==> src/rtl/mpmc11_pkg.sv <==
// mpmc11_pkg: shared state encoding and DRAM command codes for the mpmc11 controller
package mpmc11_pkg;
  typedef enum logic [2:0] {
    IDLE,
    PRESET1,
    PRESET2,
    PRESET3,
    WRITE_DATA0,
    WRITE_DATA1,
    READ_DATA0,
    READ_DATA1
  } mpmc11_state_t;
  localparam logic [2:0] CMD_WRITE = 3'b000;
  localparam logic [2:0] CMD_READ  = 3'b001;
endpackage

==> src/rtl/mpmc11_timeout_counter.sv <==
// mpmc11_timeout_counter: counts enabled cycles since the last clear and flags the TMO-th one
module mpmc11_timeout_counter #(
  parameter int TMO = 1023
) (
  input  logic clk,
  input  logic rst,
  input  logic clr,
  input  logic en,
  output logic expired
);
  localparam int W = $clog2(TMO + 1);
  logic [W-1:0] cnt;
  assign expired = en && !clr && cnt == W'(TMO - 1);
  always_ff @(posedge clk)
    cnt <= (rst || clr) ? '0 : en ? cnt + 1'b1 : cnt;
endmodule

==> src/rtl/mpmc11_cmd_sequencer.sv <==
// mpmc11_cmd_sequencer: walks one granted transaction through the preset, write and read phases
module mpmc11_cmd_sequencer
  import mpmc11_pkg::*;
#(
  parameter int BURST_WID = 6,
  parameter int TMO       = 1023
) (
  input  logic                 clk,
  input  logic                 rst,
  input  logic                 req,
  input  logic                 req_we,
  input  logic [BURST_WID-1:0] req_len,
  output logic                 req_ack,
  output mpmc11_state_t        state,
  input  logic                 mem_rdy,
  input  logic                 mem_wdf_rdy,
  input  logic                 mem_rd_valid,
  output logic                 mem_en,
  output logic [2:0]           mem_cmd,
  output logic                 mem_wdf_wren,
  output logic                 mem_wdf_end,
  output logic                 addr_inc,
  output logic                 rd_beat,
  output logic                 done,
  output logic                 err
);
  logic                 we_r;
  logic [BURST_WID-1:0] cmd_cnt;
  logic [BURST_WID-1:0] beat_cnt;
  logic                 rd_st;
  logic                 cmd_acc;
  logic                 beat;
  logic                 last_beat;
  logic                 last_wr;
  logic                 tmo_exp;
  assign rd_st        = state == READ_DATA0 || state == READ_DATA1;
  assign mem_en       = state == WRITE_DATA1 || state == READ_DATA0;
  assign mem_wdf_wren = state == WRITE_DATA0;
  assign mem_wdf_end  = mem_wdf_wren;
  assign cmd_acc      = mem_en && mem_rdy;
  assign beat         = rd_st && mem_rd_valid;
  assign last_beat    = beat && beat_cnt == '0;
  assign last_wr      = state == WRITE_DATA1 && mem_rdy && cmd_cnt == '0;
  mpmc11_timeout_counter #(.TMO(TMO)) u_tmo (
    .clk     (clk),
    .rst     (rst),
    .clr     (mem_rd_valid || state != READ_DATA1),
    .en      (state == READ_DATA1),
    .expired (tmo_exp)
  );
  always_ff @(posedge clk) begin
    if (rst) begin
      state    <= IDLE;
      we_r     <= 1'b0;
      cmd_cnt  <= '0;
      beat_cnt <= '0;
      mem_cmd  <= CMD_WRITE;
      req_ack  <= 1'b0;
      addr_inc <= 1'b0;
      rd_beat  <= 1'b0;
      done     <= 1'b0;
      err      <= 1'b0;
    end else begin
      req_ack  <= state == IDLE && req;
      addr_inc <= cmd_acc;
      rd_beat  <= beat;
      done     <= last_wr || last_beat || tmo_exp;
      err      <= tmo_exp;
      if (beat && beat_cnt != '0)
        beat_cnt <= beat_cnt - 1'b1;
      case (state)
        IDLE:
          if (req) begin
            we_r     <= req_we;
            cmd_cnt  <= req_len;
            beat_cnt <= req_len;
            state    <= PRESET1;
          end
        PRESET1: state <= PRESET2;
        PRESET2: state <= PRESET3;
        PRESET3: begin
          mem_cmd <= we_r ? CMD_WRITE : CMD_READ;
          state   <= we_r ? WRITE_DATA0 : READ_DATA0;
        end
        WRITE_DATA0:
          if (mem_wdf_rdy)
            state <= WRITE_DATA1;
        WRITE_DATA1:
          if (mem_rdy) begin
            if (cmd_cnt == '0) begin
              state <= IDLE;
            end else begin
              cmd_cnt <= cmd_cnt - 1'b1;
              state   <= WRITE_DATA0;
            end
          end
        READ_DATA0:
          if (last_beat) begin
            state <= IDLE;
          end else if (mem_rdy) begin
            if (cmd_cnt == '0)
              state <= READ_DATA1;
            else
              cmd_cnt <= cmd_cnt - 1'b1;
          end
        READ_DATA1:
          if (last_beat || tmo_exp)
            state <= IDLE;
        default: state <= IDLE;
      endcase
    end
  end
endmodule
==> config.mk <==
export PLATFORM = ihp-sg13g2
export DESIGN_NAME = mpmc11_cmd_sequencer
export DESIGN_NICKNAME = d
export VERILOG_FILES = /design/src/rtl/mpmc11_pkg.sv /design/src/rtl/mpmc11_timeout_counter.sv /design/src/rtl/mpmc11_cmd_sequencer.sv
export SDC_FILE = /design/constraint.sdc
export NUM_CORES = 1
export LEC_CHECK = 0
export BUFFER_PORTS_ARGS = -buffer_cell sg13g2_buf_2
export CAP_MARGIN = 25
export CORE_MARGIN = 30
export CORE_UTILIZATION = 50
export CTS_CLUSTER_SIZE = 4
export DETAILED_ROUTE_END_ITERATION = 16
export PLACE_DENSITY = 0.7
export SETUP_SLACK_MARGIN = 0.5
export SLEW_MARGIN = 20
export SYNTH_ARGS = -nofsm -noshare
export SYNTH_HDL_FRONTEND = slang
export SYNTH_SLANG_ARGS = --single-unit
==> constraint.sdc <==
create_clock -name clk -period 1.4 [get_ports clk]
set_input_delay 0.14 -clock clk [delete_from_list [all_inputs] [get_ports clk]]
set_output_delay 0.14 -clock clk [all_outputs]
set_load 0.02 [all_outputs]
==> ihp-sg13g2_excerpts/config.mk <==
# From ihp-sg13g2/config.mk (excerpt)
# The design's config.mk overrides what is set with ?=.
export DONT_USE_CELLS += \
sg13g2_lgcp_1 \
sg13g2_sighold \
sg13g2_slgcp_1 \
sg13g2_dfrbp_2
export IO_PLACER_V ?= Metal2
export IO_PLACER_H ?= Metal3
export MIN_ROUTING_LAYER    ?= Metal2
export MAX_ROUTING_LAYER    ?= Metal5
==> ihp-sg13g2_excerpts/tech.lef <==
# From ihp-sg13g2/lef/sg13g2_tech.lef (excerpt)
LAYER Metal1
  TYPE ROUTING ;
  DIRECTION HORIZONTAL ;
  PITCH 0.42 ;
  WIDTH 0.16 ;
END Metal1
LAYER Metal2
  TYPE ROUTING ;
  DIRECTION VERTICAL ;
  PITCH 0.48 ;
  WIDTH 0.20 ;
END Metal2
LAYER Metal3
  TYPE ROUTING ;
  DIRECTION HORIZONTAL ;
  PITCH 0.42 ;
  WIDTH 0.20 ;
END Metal3
LAYER Metal4
  TYPE ROUTING ;
  DIRECTION VERTICAL ;
  PITCH 0.48 ;
  WIDTH 0.20 ;
END Metal4
LAYER Metal5
  TYPE ROUTING ;
  DIRECTION HORIZONTAL ;
  PITCH 0.42 ;
  WIDTH 0.20 ;
END Metal5
# From ihp-sg13g2/lef/sg13g2_stdcell.lef (excerpt)
SITE CoreSite
  CLASS CORE ;
  SIZE 0.48 BY 3.78 ;
END CoreSite
==> ihp-sg13g2_excerpts/setRC.tcl <==
# From ihp-sg13g2/setRC.tcl (excerpt)
# kohm/um and pF/um, for estimates until the routed wires are extracted.
set_layer_rc -layer Metal2 -resistance 2.53519E-03 -capacitance 1.69121E-04
set_layer_rc -layer Metal3 -resistance 1.54329E-03 -capacitance 1.82832E-04
set_layer_rc -layer Metal4 -resistance 6.31424E-04 -capacitance 1.66454E-04
set_layer_rc -layer Metal5 -resistance 6.84051E-04 -capacitance 8.57431E-05
set_wire_rc -signal -resistance 2.07259E-03 -capacitance 1.73072E-04
set_wire_rc -clock -resistance 2.48603E-03 -capacitance 1.44812E-04
==> ihp-sg13g2_excerpts/cells.lib <==
/* Parts of the Liberty data used for synthesis and timing (excerpt, values as in the source). It
   holds, for a selection of cell families, the type with the most total area after synthesis (run
   1). It also covers part of the worst setup path after layout (run 1). Some of that path's arcs
   have their delay table, with only the index points near the path's slews and loads. Everything
   else is left out. */
/* ihp-sg13g2/lib/sg13g2_stdcell_typ_1p20V_25C.lib */
library (sg13g2_stdcell_typ_1p20V_25C) {
  delay_model : table_lookup;
  capacitive_load_unit (1,pf);
  leakage_power_unit : "1pW";
  time_unit : "1ns";
  voltage_unit : "1V";
  nom_temperature : 25;
  nom_voltage : 1.2;
  operating_conditions (sg13g2_stdcell_typ_1p20V_25C) {
    process : 1;
    temperature : 25;
    voltage : 1.2;
  }
  lu_table_template (TIMING_DELAY_7x7ds1) {
    variable_1 : input_net_transition;
    variable_2 : total_output_net_capacitance;
  }
  cell (sg13g2_a21oi_1) {
    area : 9.072;
    cell_leakage_power : 114.477;
    pin (Y) {
      direction : "output";
      function : "!((A1*A2)+B1)";
      timing () {
        related_pin : "A1";
        timing_sense : negative_unate;
        timing_type : combinational;
        cell_rise (TIMING_DELAY_7x7ds1) {
          index_1 ("0.0186, 0.0966");
          index_2 ("0.001, 0.0234");
          values ( \
            "0.0469102, 0.178703", \
            "0.0726478, 0.211162" \
          );
        }
      }
    }
    pin (A1) {
      direction : "input";
      capacitance : 0.00301392;
    }
    pin (A2) {
      direction : "input";
      capacitance : 0.00304949;
    }
    pin (B1) {
      direction : "input";
      capacitance : 0.00287829;
    }
  }
  cell (sg13g2_and3_2) {
    area : 12.7008;
    pin (X) {
      direction : "output";
      function : "(A*B*C)";
      timing () {
        related_pin : "B";
        timing_sense : positive_unate;
        timing_type : combinational;
        cell_rise (TIMING_DELAY_7x7ds1) {
          index_1 ("0.0186, 0.0966");
          index_2 ("0.001, 0.0468");
          values ( \
            "0.121094, 0.210044", \
            "0.153584, 0.242931" \
          );
        }
      }
    }
    pin (A) {
      direction : "input";
      capacitance : 0.00255446;
    }
    pin (B) {
      direction : "input";
      capacitance : 0.00252396;
    }
    pin (C) {
      direction : "input";
      capacitance : 0.00252784;
    }
  }
  cell (sg13g2_buf_2) {
    area : 9.072;
    pin (X) {
      direction : "output";
      function : "A";
      timing () {
        related_pin : "A";
        timing_sense : positive_unate;
        timing_type : combinational;
        cell_fall (TIMING_DELAY_7x7ds1) {
          index_1 ("0.0186, 0.0966, 0.174");
          index_2 ("0.001, 0.0468");
          values ( \
            "0.0610477, 0.122568", \
            "0.0973287, 0.160149", \
            "0.121182, 0.185907" \
          );
        }
      }
    }
    pin (A) {
      direction : "input";
      capacitance : 0.00261926;
    }
  }
  cell (sg13g2_buf_4) {
    area : 14.5152;
    pin (X) {
      direction : "output";
      function : "A";
      timing () {
        related_pin : "A";
        timing_sense : positive_unate;
        timing_type : combinational;
        cell_fall (TIMING_DELAY_7x7ds1) {
          index_1 ("0.0186, 0.0966, 0.174");
          index_2 ("0.001, 0.0936");
          values ( \
            "0.0624446, 0.126646", \
            "0.0998451, 0.165055", \
            "0.124525, 0.191821" \
          );
        }
      }
    }
    pin (A) {
      direction : "input";
      capacitance : 0.00370215;
    }
  }
  cell (sg13g2_dfrbpq_1) {
    area : 48.9888;
    cell_leakage_power : 510.516;
    pin (Q) {
      direction : "output";
      function : "IQ";
    }
    pin (CLK) {
      direction : "input";
      capacitance : 0.00276968;
    }
    pin (D) {
      direction : "input";
      capacitance : 0.00141962;
    }
    pin (RESET_B) {
      direction : "input";
      capacitance : 0.00508666;
    }
    ff (IQ,IQN) {
      clear : "RESET_B'";
      clocked_on : "CLK";
      next_state : "D";
    }
  }
  cell (sg13g2_dfrbpq_2) {
    area : 50.8032;
    pin (Q) {
      direction : "output";
      function : "IQ";
      timing () {
        related_pin : "CLK";
        timing_sense : non_unate;
        timing_type : rising_edge;
        cell_fall (TIMING_DELAY_7x7ds1) {
          index_1 ("0.0186, 0.0966, 0.174");
          index_2 ("0.001, 0.0468");
          values ( \
            "0.166796, 0.229169", \
            "0.204373, 0.266674", \
            "0.229688, 0.291984" \
          );
        }
      }
    }
    pin (CLK) {
      direction : "input";
      capacitance : 0.00277906;
    }
    pin (D) {
      direction : "input";
      capacitance : 0.00142328;
    }
    pin (RESET_B) {
      direction : "input";
      capacitance : 0.00513072;
    }
    ff (IQ,IQN) {
      clear : "RESET_B'";
      clocked_on : "CLK";
      next_state : "D";
    }
  }
  cell (sg13g2_nor2_1) {
    area : 7.2576;
    cell_leakage_power : 82.9235;
    pin (Y) {
      direction : "output";
      function : "!(A+B)";
    }
    pin (A) {
      direction : "input";
      capacitance : 0.00304068;
    }
    pin (B) {
      direction : "input";
      capacitance : 0.00291906;
    }
  }
  cell (sg13g2_nor2_2) {
    area : 10.8864;
    pin (Y) {
      direction : "output";
      function : "!(A+B)";
      timing () {
        related_pin : "A";
        timing_sense : negative_unate;
        timing_type : combinational;
        cell_rise (TIMING_DELAY_7x7ds1) {
          index_1 ("0.0186, 0.0966");
          index_2 ("0.001, 0.0234, 0.039");
          values ( \
            "0.0393946, 0.106203, 0.15156", \
            "0.0627281, 0.136898, 0.183051" \
          );
        }
      }
    }
    pin (A) {
      direction : "input";
      capacitance : 0.00580332;
    }
    pin (B) {
      direction : "input";
      capacitance : 0.00560432;
    }
  }
  cell (sg13g2_o21ai_1) {
    area : 9.072;
    pin (Y) {
      direction : "output";
      function : "!((A1+A2)*B1)";
      timing () {
        related_pin : "A2";
        timing_sense : negative_unate;
        timing_type : combinational;
        cell_fall (TIMING_DELAY_7x7ds1) {
          index_1 ("0.0186, 0.0966, 0.174");
          index_2 ("0.001, 0.0234");
          values ( \
            "0.0393224, 0.133673", \
            "0.0625656, 0.168741", \
            "0.0752713, 0.197652" \
          );
        }
      }
    }
    pin (A1) {
      direction : "input";
      capacitance : 0.00337155;
    }
    pin (A2) {
      direction : "input";
      capacitance : 0.0033406;
    }
    pin (B1) {
      direction : "input";
      capacitance : 0.00320963;
    }
  }
}
* Word level (Yosys, flattened, before mapping) *
Index checks and enable logic that the tools add are counted.

storage, ports and cells
  flip-flop bits (word level) = 34
  input port bits = 13
  output and inout port bits = 14
  logic and storage cells = 74

operators by class
  add/subtract/negate cells = 3
  equal/unequal tests = 16
  multiplexer cells = 19
  reductions and logical operators = 25

operators by type and width
  kind                   number
  $mux 6                 7
  $mux 3                 8
  $pmux 3 s8             1
  $pmux 6 s3             1
  $eq 3x3->1 const B     4
  $logic_not 6->1        2
  $sub 6x1->6 const B    2
  $add 10x1->10 const B  1
  $eq 10x10->1 const B   1
  $ne 2x2->1 const B     5
  $logic_and 1x1->1      9
  $logic_or 1x1->1       7
  $eq 3x2->1 const B     2
  $ne 3x3->1 const B     2
  $reduce_and 6->1       1
  $reduce_bool 6->1      1
  $eq 3x1->1 const B     1
  $logic_not 3->1        1
  $ne 3x2->1 const B     1
  $reduce_and 3->1       1
  $reduce_bool 3->1      1
  $mux 2                 1
  $reduce_and 2->1       1
  $logic_not 1->1        1
  $mux 1                 1

* Longest topological paths before layout *
Gate-level depths: netlist (run 1).

  word-level depth = 8
  mapped depth = 8
  depth with buffers taken out = 6

* By module *
Synthesis (run 1) repeated with hierarchy kept, for this count alone.

unflattened totals
  cells, all modules = 220
  area, all modules = 3452.8 um^2

by module, submodules not included
  module                  times used  cells each  area an instance (um^2)  sequential area each (um^2)
  mpmc11_cmd_sequencer    1           164         2496.6                   1077.8
  mpmc11_timeout_counter  1           56          956.2                    489.9

* Worst setup path before layout (run 1) *
No wires, ideal clock.

  kind = register -> register
  start point = reg state[1]
  end point = reg beat_cnt[3]
  arrival time = 996 ps
  path slack = 278 ps
  cell stages (with the launch flop) = 7
  clock period less this slack = 1122 ps
  path through = dfrbpq_1 > buf_16 > and3_2 > o21ai_1 > nor4_1 > mux2_1 > a21oi_1

on the way
  cells in the longest elaborated chain, start to end = 7

ends and longest elaborated chain
  what                    line                        text
  start, declared         mpmc11_cmd_sequencer.sv:14  output mpmc11_state_t state,
  start signal, assigned  mpmc11_cmd_sequencer.sv:83  state <= we_r ? WRITE_DATA0 : READ_DATA0;
  $eq 3x3->1              mpmc11_cmd_sequencer.sv:36  assign rd_st = state == READ_DATA0 || state == READ_DATA1;
  $logic_or 1x1->1        mpmc11_cmd_sequencer.sv:36
  $logic_and 1x1->1       mpmc11_cmd_sequencer.sv:41  assign beat = rd_st && mem_rd_valid;
  $logic_and 1x1->1       mpmc11_cmd_sequencer.sv:69  if (beat && beat_cnt != '0)
  $mux 6                  mpmc11_cmd_sequencer.sv:69
  $mux 6                  mpmc11_cmd_sequencer.sv:73  if (req) begin
  $mux 6 (*)              mpmc11_cmd_sequencer.sv:71  case (state)
  end signal, assigned    mpmc11_cmd_sequencer.sv:70  beat_cnt <= beat_cnt - 1'b1;
  end signal, assigned    mpmc11_cmd_sequencer.sv:76  beat_cnt <= req_len;
  end, declared           mpmc11_cmd_sequencer.sv:29  logic [BURST_WID-1:0] beat_cnt;

Mark *: on every way between the ends. The rest lies on a longest branch, timed or not.
A chain may end at the register's enable or synchronous reset.

* Worst setup path in the final report (run 1) *
  start point = reg state[0]
  end point = reg cmd_cnt[4]

on the way
  cells in the longest elaborated chain, start to end = 6

ends and longest elaborated chain
  what                                  line                                                    text
  $eq 3x3->1, on equally long branches  mpmc11_cmd_sequencer.sv:36, mpmc11_cmd_sequencer.sv:71
  $logic_or 1x1->1                      mpmc11_cmd_sequencer.sv:36
  $logic_and 1x1->1                     mpmc11_cmd_sequencer.sv:41
  $logic_and 1x1->1                     mpmc11_cmd_sequencer.sv:42                              assign last_beat = beat && beat_cnt == '0;
  $ne 2x2->1 (no line)                  n/a
  $reduce_and 3->1 (no line)            n/a
  end signal, assigned                  mpmc11_cmd_sequencer.sv:75                              cmd_cnt <= req_len;
  end signal, assigned                  mpmc11_cmd_sequencer.sv:93                              cmd_cnt <= cmd_cnt - 1'b1;
  end signal, assigned                  mpmc11_cmd_sequencer.sv:104                             cmd_cnt <= cmd_cnt - 1'b1;
  end, declared                         mpmc11_cmd_sequencer.sv:28                              logic [BURST_WID-1:0] cmd_cnt;

Several ways; a longest one is shown, not always the timed one.

* Cells and area after synthesis (run 1), for the excerpt's cell types *
instances and area
  cell type                      number  area of all instances (um^2)
  dfrbpq_1                       32      1567.6
  nor2_1                         27      196.0
  a21oi_1                        20      181.4
  o21ai_1                        13      117.9
  buf_4                          1       14.5
  and3_2                         1       12.7
  nor2_2                         1       10.9
  types not in the excerpt (30)  113     1319.1
  total                          208     3420.1

* Cell delays on the worst setup path of the routed design (run 1) *
With extracted wires. A load is pins plus wire; the timer also models wire resistance, so a delay can differ from the table's value at that load.

launch
  kind = register -> register
  clock arrival at the launching flip-flop = 0.2223 ns

arcs
  cell type  arc       transitions   wire delay to the input (ns)  input transition (ns)  fanout  load capacitance (pF)  arc delay (ns)  arrival at the output (ns)
  dfrbpq_2   CLK to Q  rise to fall  0.0000                        0.0397                 6       0.0272                 0.2125          0.4348
  buf_4      A to X    fall to fall  0.0000                        0.0542                 2       0.0128                 0.0877          0.5226
  nor2_2     A to Y    fall to rise  0.0001                        0.0257                 3       0.0192                 0.0963          0.6190
  and3_2     B to X    rise to rise  0.0002                        0.0951                 2       0.0184                 0.1866          0.8058
  o21ai_1    A2 to Y   rise to fall  0.0004                        0.0621                 3       0.0154                 0.1169          0.9231
  buf_2      A to X    fall to fall  0.0002                        0.1141                 3       0.0128                 0.1191          1.0424
  a21o_1     B1 to X   fall to fall  0.0000                        0.0346                 1       0.0055                 0.1097          1.1521
  a21oi_1    A1 to Y   fall to rise  0.0000                        0.0336                 1       0.0041                 0.0703          1.2225

at the end point
  arrival time = 1.2225 ns
  data required time = 1.4950 ns
  path slack = 0.2724 ns

==> impl_metrics.env, run 1 <==
export IMPL_fanout_violations=0
export IMPL_cts_tree="built"
export IMPL_fin_ws_ps=272
export IMPL_final_hold_viol_count=0
export IMPL_outcome="finished, final reports clean"
export IMPL_rsz0062_at_grt="yes"
export IMPL_die_y_um=143
export IMPL_area_growth_pct=33.6
export IMPL_critPathCaptureType="flop"
export IMPL_yosys_register_bits=32
export IMPL_fin_nets=338
export IMPL_rr_startpoint="state[0]"
export IMPL_yosysSeqAreaShare_pct=45.8
export IMPL_core_area_um2=6520
export IMPL_taps=0
export IMPL_slew_limit_headroom_pct=92.7
export IMPL_drive_gt1_share_pct=29.7
export IMPL_clk_latency_ps=230
export IMPL_worst_ep_arrival_time_ps=1220
export IMPL_max_cap_viol_count=0
export IMPL_ys_top_cells_by_area="dfrbpq_1, nor2_1, a21oi_1"
export IMPL_grt_overflow=0
export IMPL_min_path_cells=3
export IMPL_via_per_inst=5.49
export IMPL_cp_max_fo=6
export IMPL_fin_worst_skew_ps=6.13
export IMPL_route_detailed_drc=0
export IMPL_power_w=0.00317
export IMPL_hold_path_end="we_r"
export IMPL_nFillCells=329
export IMPL_ctsLongestPathBuffers=2
export IMPL_min_delay_start="req_we"
export IMPL_timing_rr_end="cmd_cnt[4]"
export IMPL_hold_buffers=0
export IMPL_cp_start_kind="flop"
export IMPL_cts_buffers=9
export IMPL_syn_cell_area_um2=3420
export IMPL_routed_wl_um=7180
export IMPL_place_ws_ps=109
export IMPL_timing_final_max_slew_violations=0
export IMPL_die_w_um=143
export IMPL_power_density_nw_per_um2=694
export IMPL_hold_path_class="in2reg"
export IMPL_cts_root_buf="buf_4"
export IMPL_drtPass1Iterations=4
export IMPL_fp_row_count=21
export IMPL_cp_startpoint="state[0]"
export IMPL_r2r_cells=7
export IMPL_clock_sinks=32
export IMPL_ys_warn_count=1
export IMPL_yosysTopAreaCell="dfrbpq_1"
export IMPL_synth_top_area_share_pct=45.8
export IMPL_ios=27
export IMPL_crit_required_ps=1490
export IMPL_antenna_found_initial=0
export IMPL_synth_cell_type_count=37
export IMPL_dpl_hpwl_um=4810
export IMPL_ir_drop_v=0.00479
export IMPL_htreeDepth=3
export IMPL_syn_area_per_cell_um2=16.4
export IMPL_tightest_slew_ps=184
export IMPL_clk_pin_slew_worst_paths_ps=40
export IMPL_start_util_pct=52.5
export IMPL_num_vias=1813
export IMPL_grt_max_degree=9
export IMPL_grt_use_total_pct=4.74
export IMPL_wl_per_cell_um=21.7
export IMPL_syn_inst=208
export IMPL_tns_ps=0
export IMPL_die_area_um2=20400
export IMPL_layout_min_cycle_time_ps=1130
export IMPL_fmax_mhz=887
export IMPL_r2r_slack_ps=270
export IMPL_grt_pass1_wl_um=10500
export IMPL_setup_viol=0
export IMPL_drtIter0Drc=142
export IMPL_leakage_nw=147
export IMPL_antennaDiodeCount=0
export IMPL_ant_nets=0
export IMPL_place_gp_congestion=0.481
export IMPL_portBuffers=24
export IMPL_grt_pass1_vias=1661
export IMPL_fin_crit_sh_pct=80.5
export IMPL_critPathKind="reg2reg"
worst max path at each step:
stage | end | slack, ps | cells past startpoint
3_3_place_gp | cmd_cnt[0] | 140 | 6
4_1_cts | cmd_cnt[4] | 310 | 7
3_5_place_dp | cmd_cnt[0] | 110 | 6
5_1_grt | cmd_cnt[3] | 200 | 7
6_report | cmd_cnt[4] | 270 | 7
2_1_floorplan | cmd_cnt[4] | 360 | 8
layer usage:
layer,routed length [µm],vias to the layer above,global-route usage [%]
Metal1,-,951,-
Metal2,4000,794,13.0
Metal4,291,0,0.0678
Metal3,2880,68,6.66
Metal5,0,-,0
cells in the mapped netlist (all sizes together):
cell type  count
and3           3
nand3b         1
nor4           6
or2            5
nor2b          3
dfrbpq        32
a21o           1
nand2b         8
nand4          4
a21oi         21
mux2           7
o21ai         13
nor3           8
nor2          28
or4            2
and2           5
inv            6
buf           12
tiehi          1
xor2           6
a221oi         2
xnor2          5
tielo          1
nand3         13
and4           1
nand2         14
metrics by stage:
stage / area [µm²] / hold slack [ps] / utilization (%) / instances
after floorplan: 3680 / 230 / - / 240
final: 4570 / 88.4 / 70.1 / 330
after CTS: 4360 / 75.5 / 66.9 / 312
after global routing: 4570 / 70.8 / 70.1 / 330
after global placement: 3780 / 303 / 58.0 / 266
after detailed placement: 3780 / 304 / 58.0 / 266
layout by cell type (no fill, tap or decap), types with 2 or more instances in the layout:
cell type	count
xnor2_1	5
nor2_2	5
o21ai_1	13
tielo	2
dfrbpq_1	20
buf_8	8
nor3_2	2
and2_1	3
a21oi_2	4
xor2_1	6
nand2_1	8
nand2_2	6
a21oi_1	17
nor2_1	23
nor3_1	6
buf_1	45
nor2b_1	2
nand2b_1	8
mux2_1	7
nor4_2	5
and2_2	2
buf_2	36
and3_2	2
tiehi	32
inv_1	5
a221oi_1	2
or2_1	4
dfrbpq_2	12
nand3_1	13
nand4_1	4
or4_1	2
buf_4	13
power by group:
group	internal [W]	total, W	switching, W
logic	0.000572	0.00112	0.000547
registers	0.00143	0.00152	0.0000911
clock network	0.000291	0.000527	0.000236
worst max-delay path, stage by stage (launching register included):
cell and delay (ps):
dfrbpq_2 210, buf_4 90, nor2_2 100, and3_2 190, o21ai_1 120, buf_2 120
a21o_1 110, a21oi_1 70
cell families after synthesis:
family                    after synthesis  share of synthesized area (%)
xor gates and xnor gates               11                           4.67
other                                   2                          0.424
muxes                                   7                           3.71
DFF                                    32                           45.8
buffers and inverters                  18                           7.43
AOI/OAI and AO/OA                      37                           10.4
and+or+nand+nor                       101                           27.5
cell type report:
class                           instances  area, µm²  share of cell area [%]
Inverter                                6       38.1                   0.834
Sequential cell                        32       1590                    34.8
Multi-Input combinational cell        156       1670                    36.4
Tie cell                               34        247                    5.40
Clock buffer                           16        181                    3.97
Timing Repair Buffer                   86        849                    18.6
flip-flops by register name (all words and copies together), names as in the netlist, 3 cells and up:
signal,count
beat_cnt,6
u_tmo.cnt,10
cmd_cnt,6
state,3
repair_timing:
action | CTS | global route
resized for setup | 31 | 20
pin swaps | 21 | 18
setup buffers | 30 | 18
endpoints found under the setup margin | 36 | 35
(Power assumes the default switching activity.)
==> run 2, diff against run 1 <==
--- a/config.mk
+++ b/config.mk
@@ -5,13 +5,14 @@
 export SDC_FILE = /design/constraint.sdc
 export NUM_CORES = 1
 export LEC_CHECK = 0
+export ABC_AREA = 1
 export BUFFER_PORTS_ARGS = -buffer_cell sg13g2_buf_2
 export CAP_MARGIN = 25
 export CORE_MARGIN = 30
 export CORE_UTILIZATION = 50
 export CTS_CLUSTER_SIZE = 4
 export DETAILED_ROUTE_END_ITERATION = 16
-export PLACE_DENSITY = 0.7
+export PLACE_DENSITY = 0.73
 export SETUP_SLACK_MARGIN = 0.5
 export SLEW_MARGIN = 20
 export SYNTH_ARGS = -nofsm -noshare
==> constraint.sdc (replaced) <==
create_clock -name clk -period 0.95 [get_ports clk]
set_input_delay 0.095 -clock clk [delete_from_list [all_inputs] [get_ports clk]]
set_output_delay 0.095 -clock clk [all_outputs]
set_load 0.02 [all_outputs]
==> run 2 against run 1 <==
The flow now finishes with violations (setup timing). Cell area is 15% higher. Core utilization rose by 12 points. Synthesized cell count up 15%. First-iteration DRC count rose by 11%. Routed wire length up 17%. Clock power grew 46%. Critical path type unchanged. Critical endpoint is now state[0]. Largest power group is now combinational logic. Highest routed layer unchanged.
==> impl_metrics.env, run 2 <==
export IMPL_outcome="complete, but fails checks"
export IMPL_violations="setup timing"
export IMPL_timing_rr_end="state[0]"
export IMPL_rr_startpoint="state[1]"
export IMPL_slew_limit_headroom_pct=92.7
export IMPL_timing_final_max_slew_violations=0
export IMPL_fanout_violations=0
export IMPL_final_cell_mix="buf_1, tiehi, buf_2"
export IMPL_taps=0
export IMPL_final_cell_count_no_fill=403
export IMPL_antennaDiodeCount=0
export IMPL_synthTopCellsByCount="nand2_1, dfrbpq_1, inv_1"
export IMPL_final_hold_viol_count=0
export IMPL_grt_pass1_wl_um=11900
export IMPL_synthFlopType="dfrbpq_1"
export IMPL_die_y_um=141
export IMPL_grt_max_degree=9
export IMPL_drive_gt1_share_pct=35.2
export IMPL_drtPass1Iterations=4
export IMPL_htreeDepth=3
export IMPL_core_area_um2=6400
export IMPL_wl_metal3_um=2870
export IMPL_syn_inst=240
export IMPL_route_detailed_drc=0
export IMPL_ys_top_cells_by_area="dfrbpq_1, nand2_1, a21oi_1"
export IMPL_ys_warn_count=1
export IMPL_fin_util_pct=81.9
export IMPL_fmax_mhz=825
export IMPL_cts_tree="built"
export IMPL_r2r_slack_ps=-260
export IMPL_fin_worst_skew_ps=4.13
export IMPL_area_growth_pct=58.3
export IMPL_clk_pin_slew_worst_paths_ps=40
export IMPL_fin_nets=411
export IMPL_tightest_slew_ps=183
export IMPL_cts_root_buf="buf_4"
export IMPL_synth_cell_type_count=29
export IMPL_layout_commonest_cell="buf_1"
export IMPL_cp_start_kind="flop"
export IMPL_crit_required_ps=1050
export IMPL_fp_row_count=21
export IMPL_hold_path_class="in2reg"
export IMPL_setup_viol=32
export IMPL_fin_ws_ps=-262
export IMPL_r2r_cells=10
export IMPL_grt_overflow=0
export IMPL_synth_top_area_share_pct=47.4
export IMPL_place_gp_congestion=0.465
export IMPL_yosysTopAreaCell="dfrbpq_1"
export IMPL_via_per_inst=5.20
export IMPL_ir_drop_v=0.00982
export IMPL_min_delay_start="req_we"
export IMPL_critPathKind="reg2reg"
export IMPL_cp_max_fo=4
export IMPL_grt_pass1_vias=1962
export IMPL_wl_metal4_um=336
export IMPL_yosysSeqAreaShare_pct=47.4
export IMPL_start_util_pct=51.7
export IMPL_worst_ep_arrival_time_ps=1310
export IMPL_critPathCaptureType="flop"
export IMPL_largest_reg_flops=10
export IMPL_clk_latency_ps=220
export IMPL_rsz0062_at_grt="yes"
export IMPL_ios=27
export IMPL_max_cap_viol_count=0
export IMPL_largest_register="u_tmo.cnt"
export IMPL_antenna_found_initial=0
export IMPL_reg_largest_list="u_tmo.cnt (10), beat_cnt (6), cmd_cnt (6)"
export IMPL_wl_metal2_um=5170
export IMPL_clock_sinks=32
export IMPL_portBuffers=24
export IMPL_drtIter0Drc=157
export IMPL_power_density_nw_per_um2=1040
export IMPL_syn_area_per_cell_um2=13.8
export IMPL_routed_wl_um=8370
export IMPL_ant_nets=0
export IMPL_hold_path_end="we_r"
export IMPL_yosys_register_bits=32
export IMPL_layout_min_cycle_time_ps=1210
export IMPL_syn_cell_area_um2=3310
export IMPL_cts_buffers=9
export IMPL_yosysMostFrequentCell="nand2_1"
export IMPL_num_vias=2095
export IMPL_leakage_nw=117
export IMPL_fin_crit_sh_pct=128
export IMPL_nFillCells=250
export IMPL_die_w_um=141
export IMPL_wl_per_cell_um=20.8
export IMPL_grt_use_total_pct=5.29
export IMPL_place_inst=357
export IMPL_min_path_cells=3
export IMPL_die_area_um2=20000
export IMPL_dpl_hpwl_um=5440
export IMPL_ctsLongestPathBuffers=2
==> run 2: worst max path at each step <==
stage / to / depth (start not counted) / start
after CTS: state[0] / 10 / state[1]
after global placement: state[1] / 9 / state[1]
final: state[0] / 10 / state[1]
after detailed placement: state[1] / 9 / state[1]
after floorplan: cmd_cnt[0] / 8 / state[0]
after global routing: state[0] / 10 / state[1]
==> run 2: cell type report <==
type | instances | area [µm²] | area share [%]
clock buffers | 16 | 181 | 3.46
inverters | 33 | 207 | 3.95
multi-input cells | 167 | 1710 | 32.7
flip-flops and latches | 32 | 1580 | 30.2
tie cells | 34 | 247 | 4.71
repair buffers | 121 | 1310 | 24.9
==> run 2: cell families (layout without fill, tap and decap cells) <==
logic type,Yosys count,after routing,synth area share [%]
other,2,34,0.439
DFF,32,32,47.4
and+or+nand+nor,122,122,31.5
AOI/OAI and AO/OA,40,40,11.2
buffers and inverters,39,170,7.29
xor gates and xnor gates,5,5,2.19
==> run 2: through the flow <==
stage | total power (W) | hold WS (ps) | setup TNS [ps] | instance area, µm² | setup slack, ps
4_1_cts | 0.00512 | 31.9 | -2560 | 4980 | -135
3_3_place_gp | 0.00378 | 265 | -1430 | 4260 | -178
2_1_floorplan | 0.00325 | 148 | -1990 | 3600 | -225
6_report | 0.00545 | 47.0 | -4500 | 5240 | -262
3_5_place_dp | 0.00383 | 268 | -2030 | 4260 | -182
5_1_grt | 0.00570 | 45.8 | -6650 | 5240 | -315
==> run 2: what timing repair did <==
item	CTS	global route
endpoints found under the setup margin	44	44
hold buffers	0	0
pin swaps	21	26
setup buffers	17	13
gates resized for setup	62	35
==> run 2: worst max-delay path: stages, from the launching register on <==
cell      delay, ps
dfrbpq_2        210
buf_8            80
nor2_2          120
buf_2           120
nand3_1         100
o21ai_1          70
a21oi_1          70
nor2b_2         120
nand3_1          60
nand2_1          70
nor2b_1          70
==> run 2: report_power, final <==
group	internal, W	total [W]	switching, W
Sequential	0.00217	0.00230	0.000132
Combinational	0.00122	0.00238	0.00117
Clock	0.000429	0.000768	0.000339
Total	0.00381	0.00545	0.00164
==> run 2: per-layer routing <==
layer,global-route usage [%],vias to the layer above,part of all wire (%)
Metal3,6.85,62,34
Metal4,0,0,4.0
Metal1,-,1080,-
Metal5,0,-,0
Metal2,15.3,953,62
==> run 3, diff against run 2 <==
--- a/config.mk
+++ b/config.mk
@@ -12,7 +12,7 @@
 export CORE_UTILIZATION = 50
 export CTS_CLUSTER_SIZE = 4
 export DETAILED_ROUTE_END_ITERATION = 16
-export PLACE_DENSITY = 0.73
+export PLACE_DENSITY = 0.7
 export SETUP_SLACK_MARGIN = 0.5
 export SLEW_MARGIN = 20
 export SYNTH_ARGS = -nofsm -noshare
==> constraint.sdc (replaced) <==
create_clock -name clk -period 1.15 [get_ports clk]
set_input_delay 0.115 -clock clk [delete_from_list [all_inputs] [get_ports clk]]
set_output_delay 0.115 -clock clk [all_outputs]
set_load 0.02 [all_outputs]
==> run 3 against run 2 <==
The flow now finishes without violations. Die area is the same. First-iteration DRC count decreased by 30%. Combinational power decreased by 29%. Fmax rose by 8.2%. Highest routed layer unchanged. Cell count down 7.4%. Core utilization down 6.6 points. Via count shrank 9.8%. Non-clock buffer count shrank 30. Routed wire length shrank 15%. Critical path depth rose by 1.
==> impl_metrics.env, run 3 (same netlist as run 2, synthesis figures left out) <==
export IMPL_critPathKind="reg2reg"
export IMPL_cp_num_buf_inv=5
export IMPL_critPathMaxStageDelay_ps=210
export IMPL_taps=0
export IMPL_leakage_nw=130
export IMPL_largest_reg_flops=10
export IMPL_drtIter0Drc=110
export IMPL_finish_instance_area_um2=4820
export IMPL_fin_ws_ps=30.4
export IMPL_cts_root_buf="buf_4"
export IMPL_portBuffers=24
export IMPL_cp_start_kind="flop"
export IMPL_antennaDiodeCount=0
export IMPL_cp_startpoint="state[2]"
export IMPL_hold_buffers=0
export IMPL_min_delay_start="req_we"
export IMPL_htreeDepth=3
export IMPL_via_per_inst=5.06
export IMPL_drtPass1Iterations=4
export IMPL_outcome="finished, final reports clean"
export IMPL_reg_largest_list="u_tmo.cnt (10), beat_cnt (6), cmd_cnt (6)"
export IMPL_tns_ps=0
export IMPL_critPathCaptureType="flop"
export IMPL_dpl_hpwl_um=4670
export IMPL_crit_chain="buf_2 -> nand2_2 -> nor2b_2 -> buf_2 -> buf_8 -> nand2_2 -> nor2_2 -> buf_1 -> buf_1 -> nor2_1 -> a21oi_1"
export IMPL_worst_path_dominant_cell_family="buffers and inverters"
export IMPL_largest_register="u_tmo.cnt"
export IMPL_cts_buffers=9
export IMPL_fin_crit_sh_pct=97.4
export IMPL_ctsLongestPathBuffers=2
export IMPL_final_cell_mix="buf_1, tiehi, buf_2"
export IMPL_tightest_slew_ps=185
export IMPL_routed_wl_um=7100
export IMPL_route_detailed_drc=0
export IMPL_grt_pass1_vias=1847
export IMPL_setup_viol=0
export IMPL_cts_tree="built"
export IMPL_r2r_slack_ps=30
export IMPL_area_growth_pct=45.5
export IMPL_slew_limit_headroom_pct=92.6
export IMPL_grt_pass1_wl_um=10700
export IMPL_rsz0062_at_grt="yes"
export IMPL_layout_commonest_cell="buf_1"
export IMPL_fin_nets=381
export IMPL_clk_latency_ps=220
export IMPL_crit_required_ps=1250
export IMPL_ios=27
export IMPL_core_area_um2=6400
export IMPL_start_util_pct=51.7
export IMPL_place_area_um2=3880
export IMPL_critPathSlowestCell="dfrbpq_2"
export IMPL_cp_max_fo=4
export IMPL_die_w_um=141
export IMPL_grt_use_total_pct=4.73
export IMPL_grt_max_degree=9
export IMPL_power_density_nw_per_um2=871
export IMPL_grt_overflow=0
export IMPL_timing_final_max_slew_violations=0
export IMPL_fmax_mhz=893
export IMPL_die_area_um2=20000
export IMPL_clk_pin_slew_worst_paths_ps=40
export IMPL_ant_nets=0
export IMPL_ir_drop_v=0.00774
export IMPL_power_w=0.00419
export IMPL_fanout_violations=0
export IMPL_worst_ep_arrival_time_ps=1220
export IMPL_clock_sinks=32
export IMPL_rr_startpoint="state[2]"
export IMPL_place_gp_congestion=0.466
export IMPL_place_ws_ps=-8.54
export IMPL_num_vias=1889
export IMPL_final_hold_viol_count=0
export IMPL_die_y_um=141
export IMPL_drive_gt1_share_pct=34.0
export IMPL_fin_worst_skew_ps=5.44
export IMPL_hold_path_class="in2reg"
export IMPL_antenna_found_initial=0
export IMPL_wl_per_cell_um=19.0
export IMPL_fp_row_count=21
export IMPL_max_cap_viol_count=0
export IMPL_layout_min_cycle_time_ps=1120
run 3: changes by cell type in the layout (fill, tap and decap cells not counted), sizes merged:
cell  change
buf      -30
run 3: cell type report:
| cell class | instances | area (µm²) |
|---|---|---|
| Timing Repair Buffer | 91 | 904 |
| Fill cell | 286 | 1590 |
| Clock buffer | 16 | 181 |
| Tie cell | 34 | 247 |
| Sequential cell | 32 | 1580 |
| Multi-Input combinational cell | 167 | 1700 |
| Inverter | 33 | 205 |
run 3: final timing paths:
| kind | endpoint | cells past startpoint |
|---|---|---|
| worst max-delay path | beat_cnt[2] | 11 |
| worst min-delay path | we_r | 3 |
| worst max register to register | beat_cnt[2] | 11 |
| worst min register to register | u_tmo.cnt[0] | 1 |
run 3: worst min-delay path, delay by kind of cell:
kind / cells / cell delay [ps]
buf+inv: 2 / 90
compound gates: 1 / 60
run 3: metal layers:
| layer | routed length (µm) | global-route usage (%) |
|---|---|---|
| Metal4 | 294 | 0 |
| Metal2 | 4160 | 13.0 |
| Metal3 | 2640 | 6.69 |
| Metal5 | 0 | 0 |
run 3: report_power, final:
| part | total (W) | switching (W) | internal, W |
|---|---|---|---|
| logic | 0.00168 | 0.000874 | 0.000802 |
| clock network | 0.000631 | 0.000277 | 0.000354 |
| registers | 0.00189 | 0.0000941 | 0.00179 |
| total | 0.00419 | 0.00124 | 0.00295 |
run 3: what timing repair did:
| action | CTS | global route |
|---|---|---|
| setup endpoints to repair | 38 | 39 |
| setup buffers | 35 | 15 |
| pin swaps | 20 | 18 |
| resized for setup | 45 | 29 |
run 3: metrics by stage:
stage,util [%],instances,hold slack [ps]
final,75.2,373,69.7
after global routing,75.2,373,64.2
after CTS,71.0,358,48.9
after detailed placement,60.7,307,266
after global placement,60.7,307,266
after floorplan,-,272,168
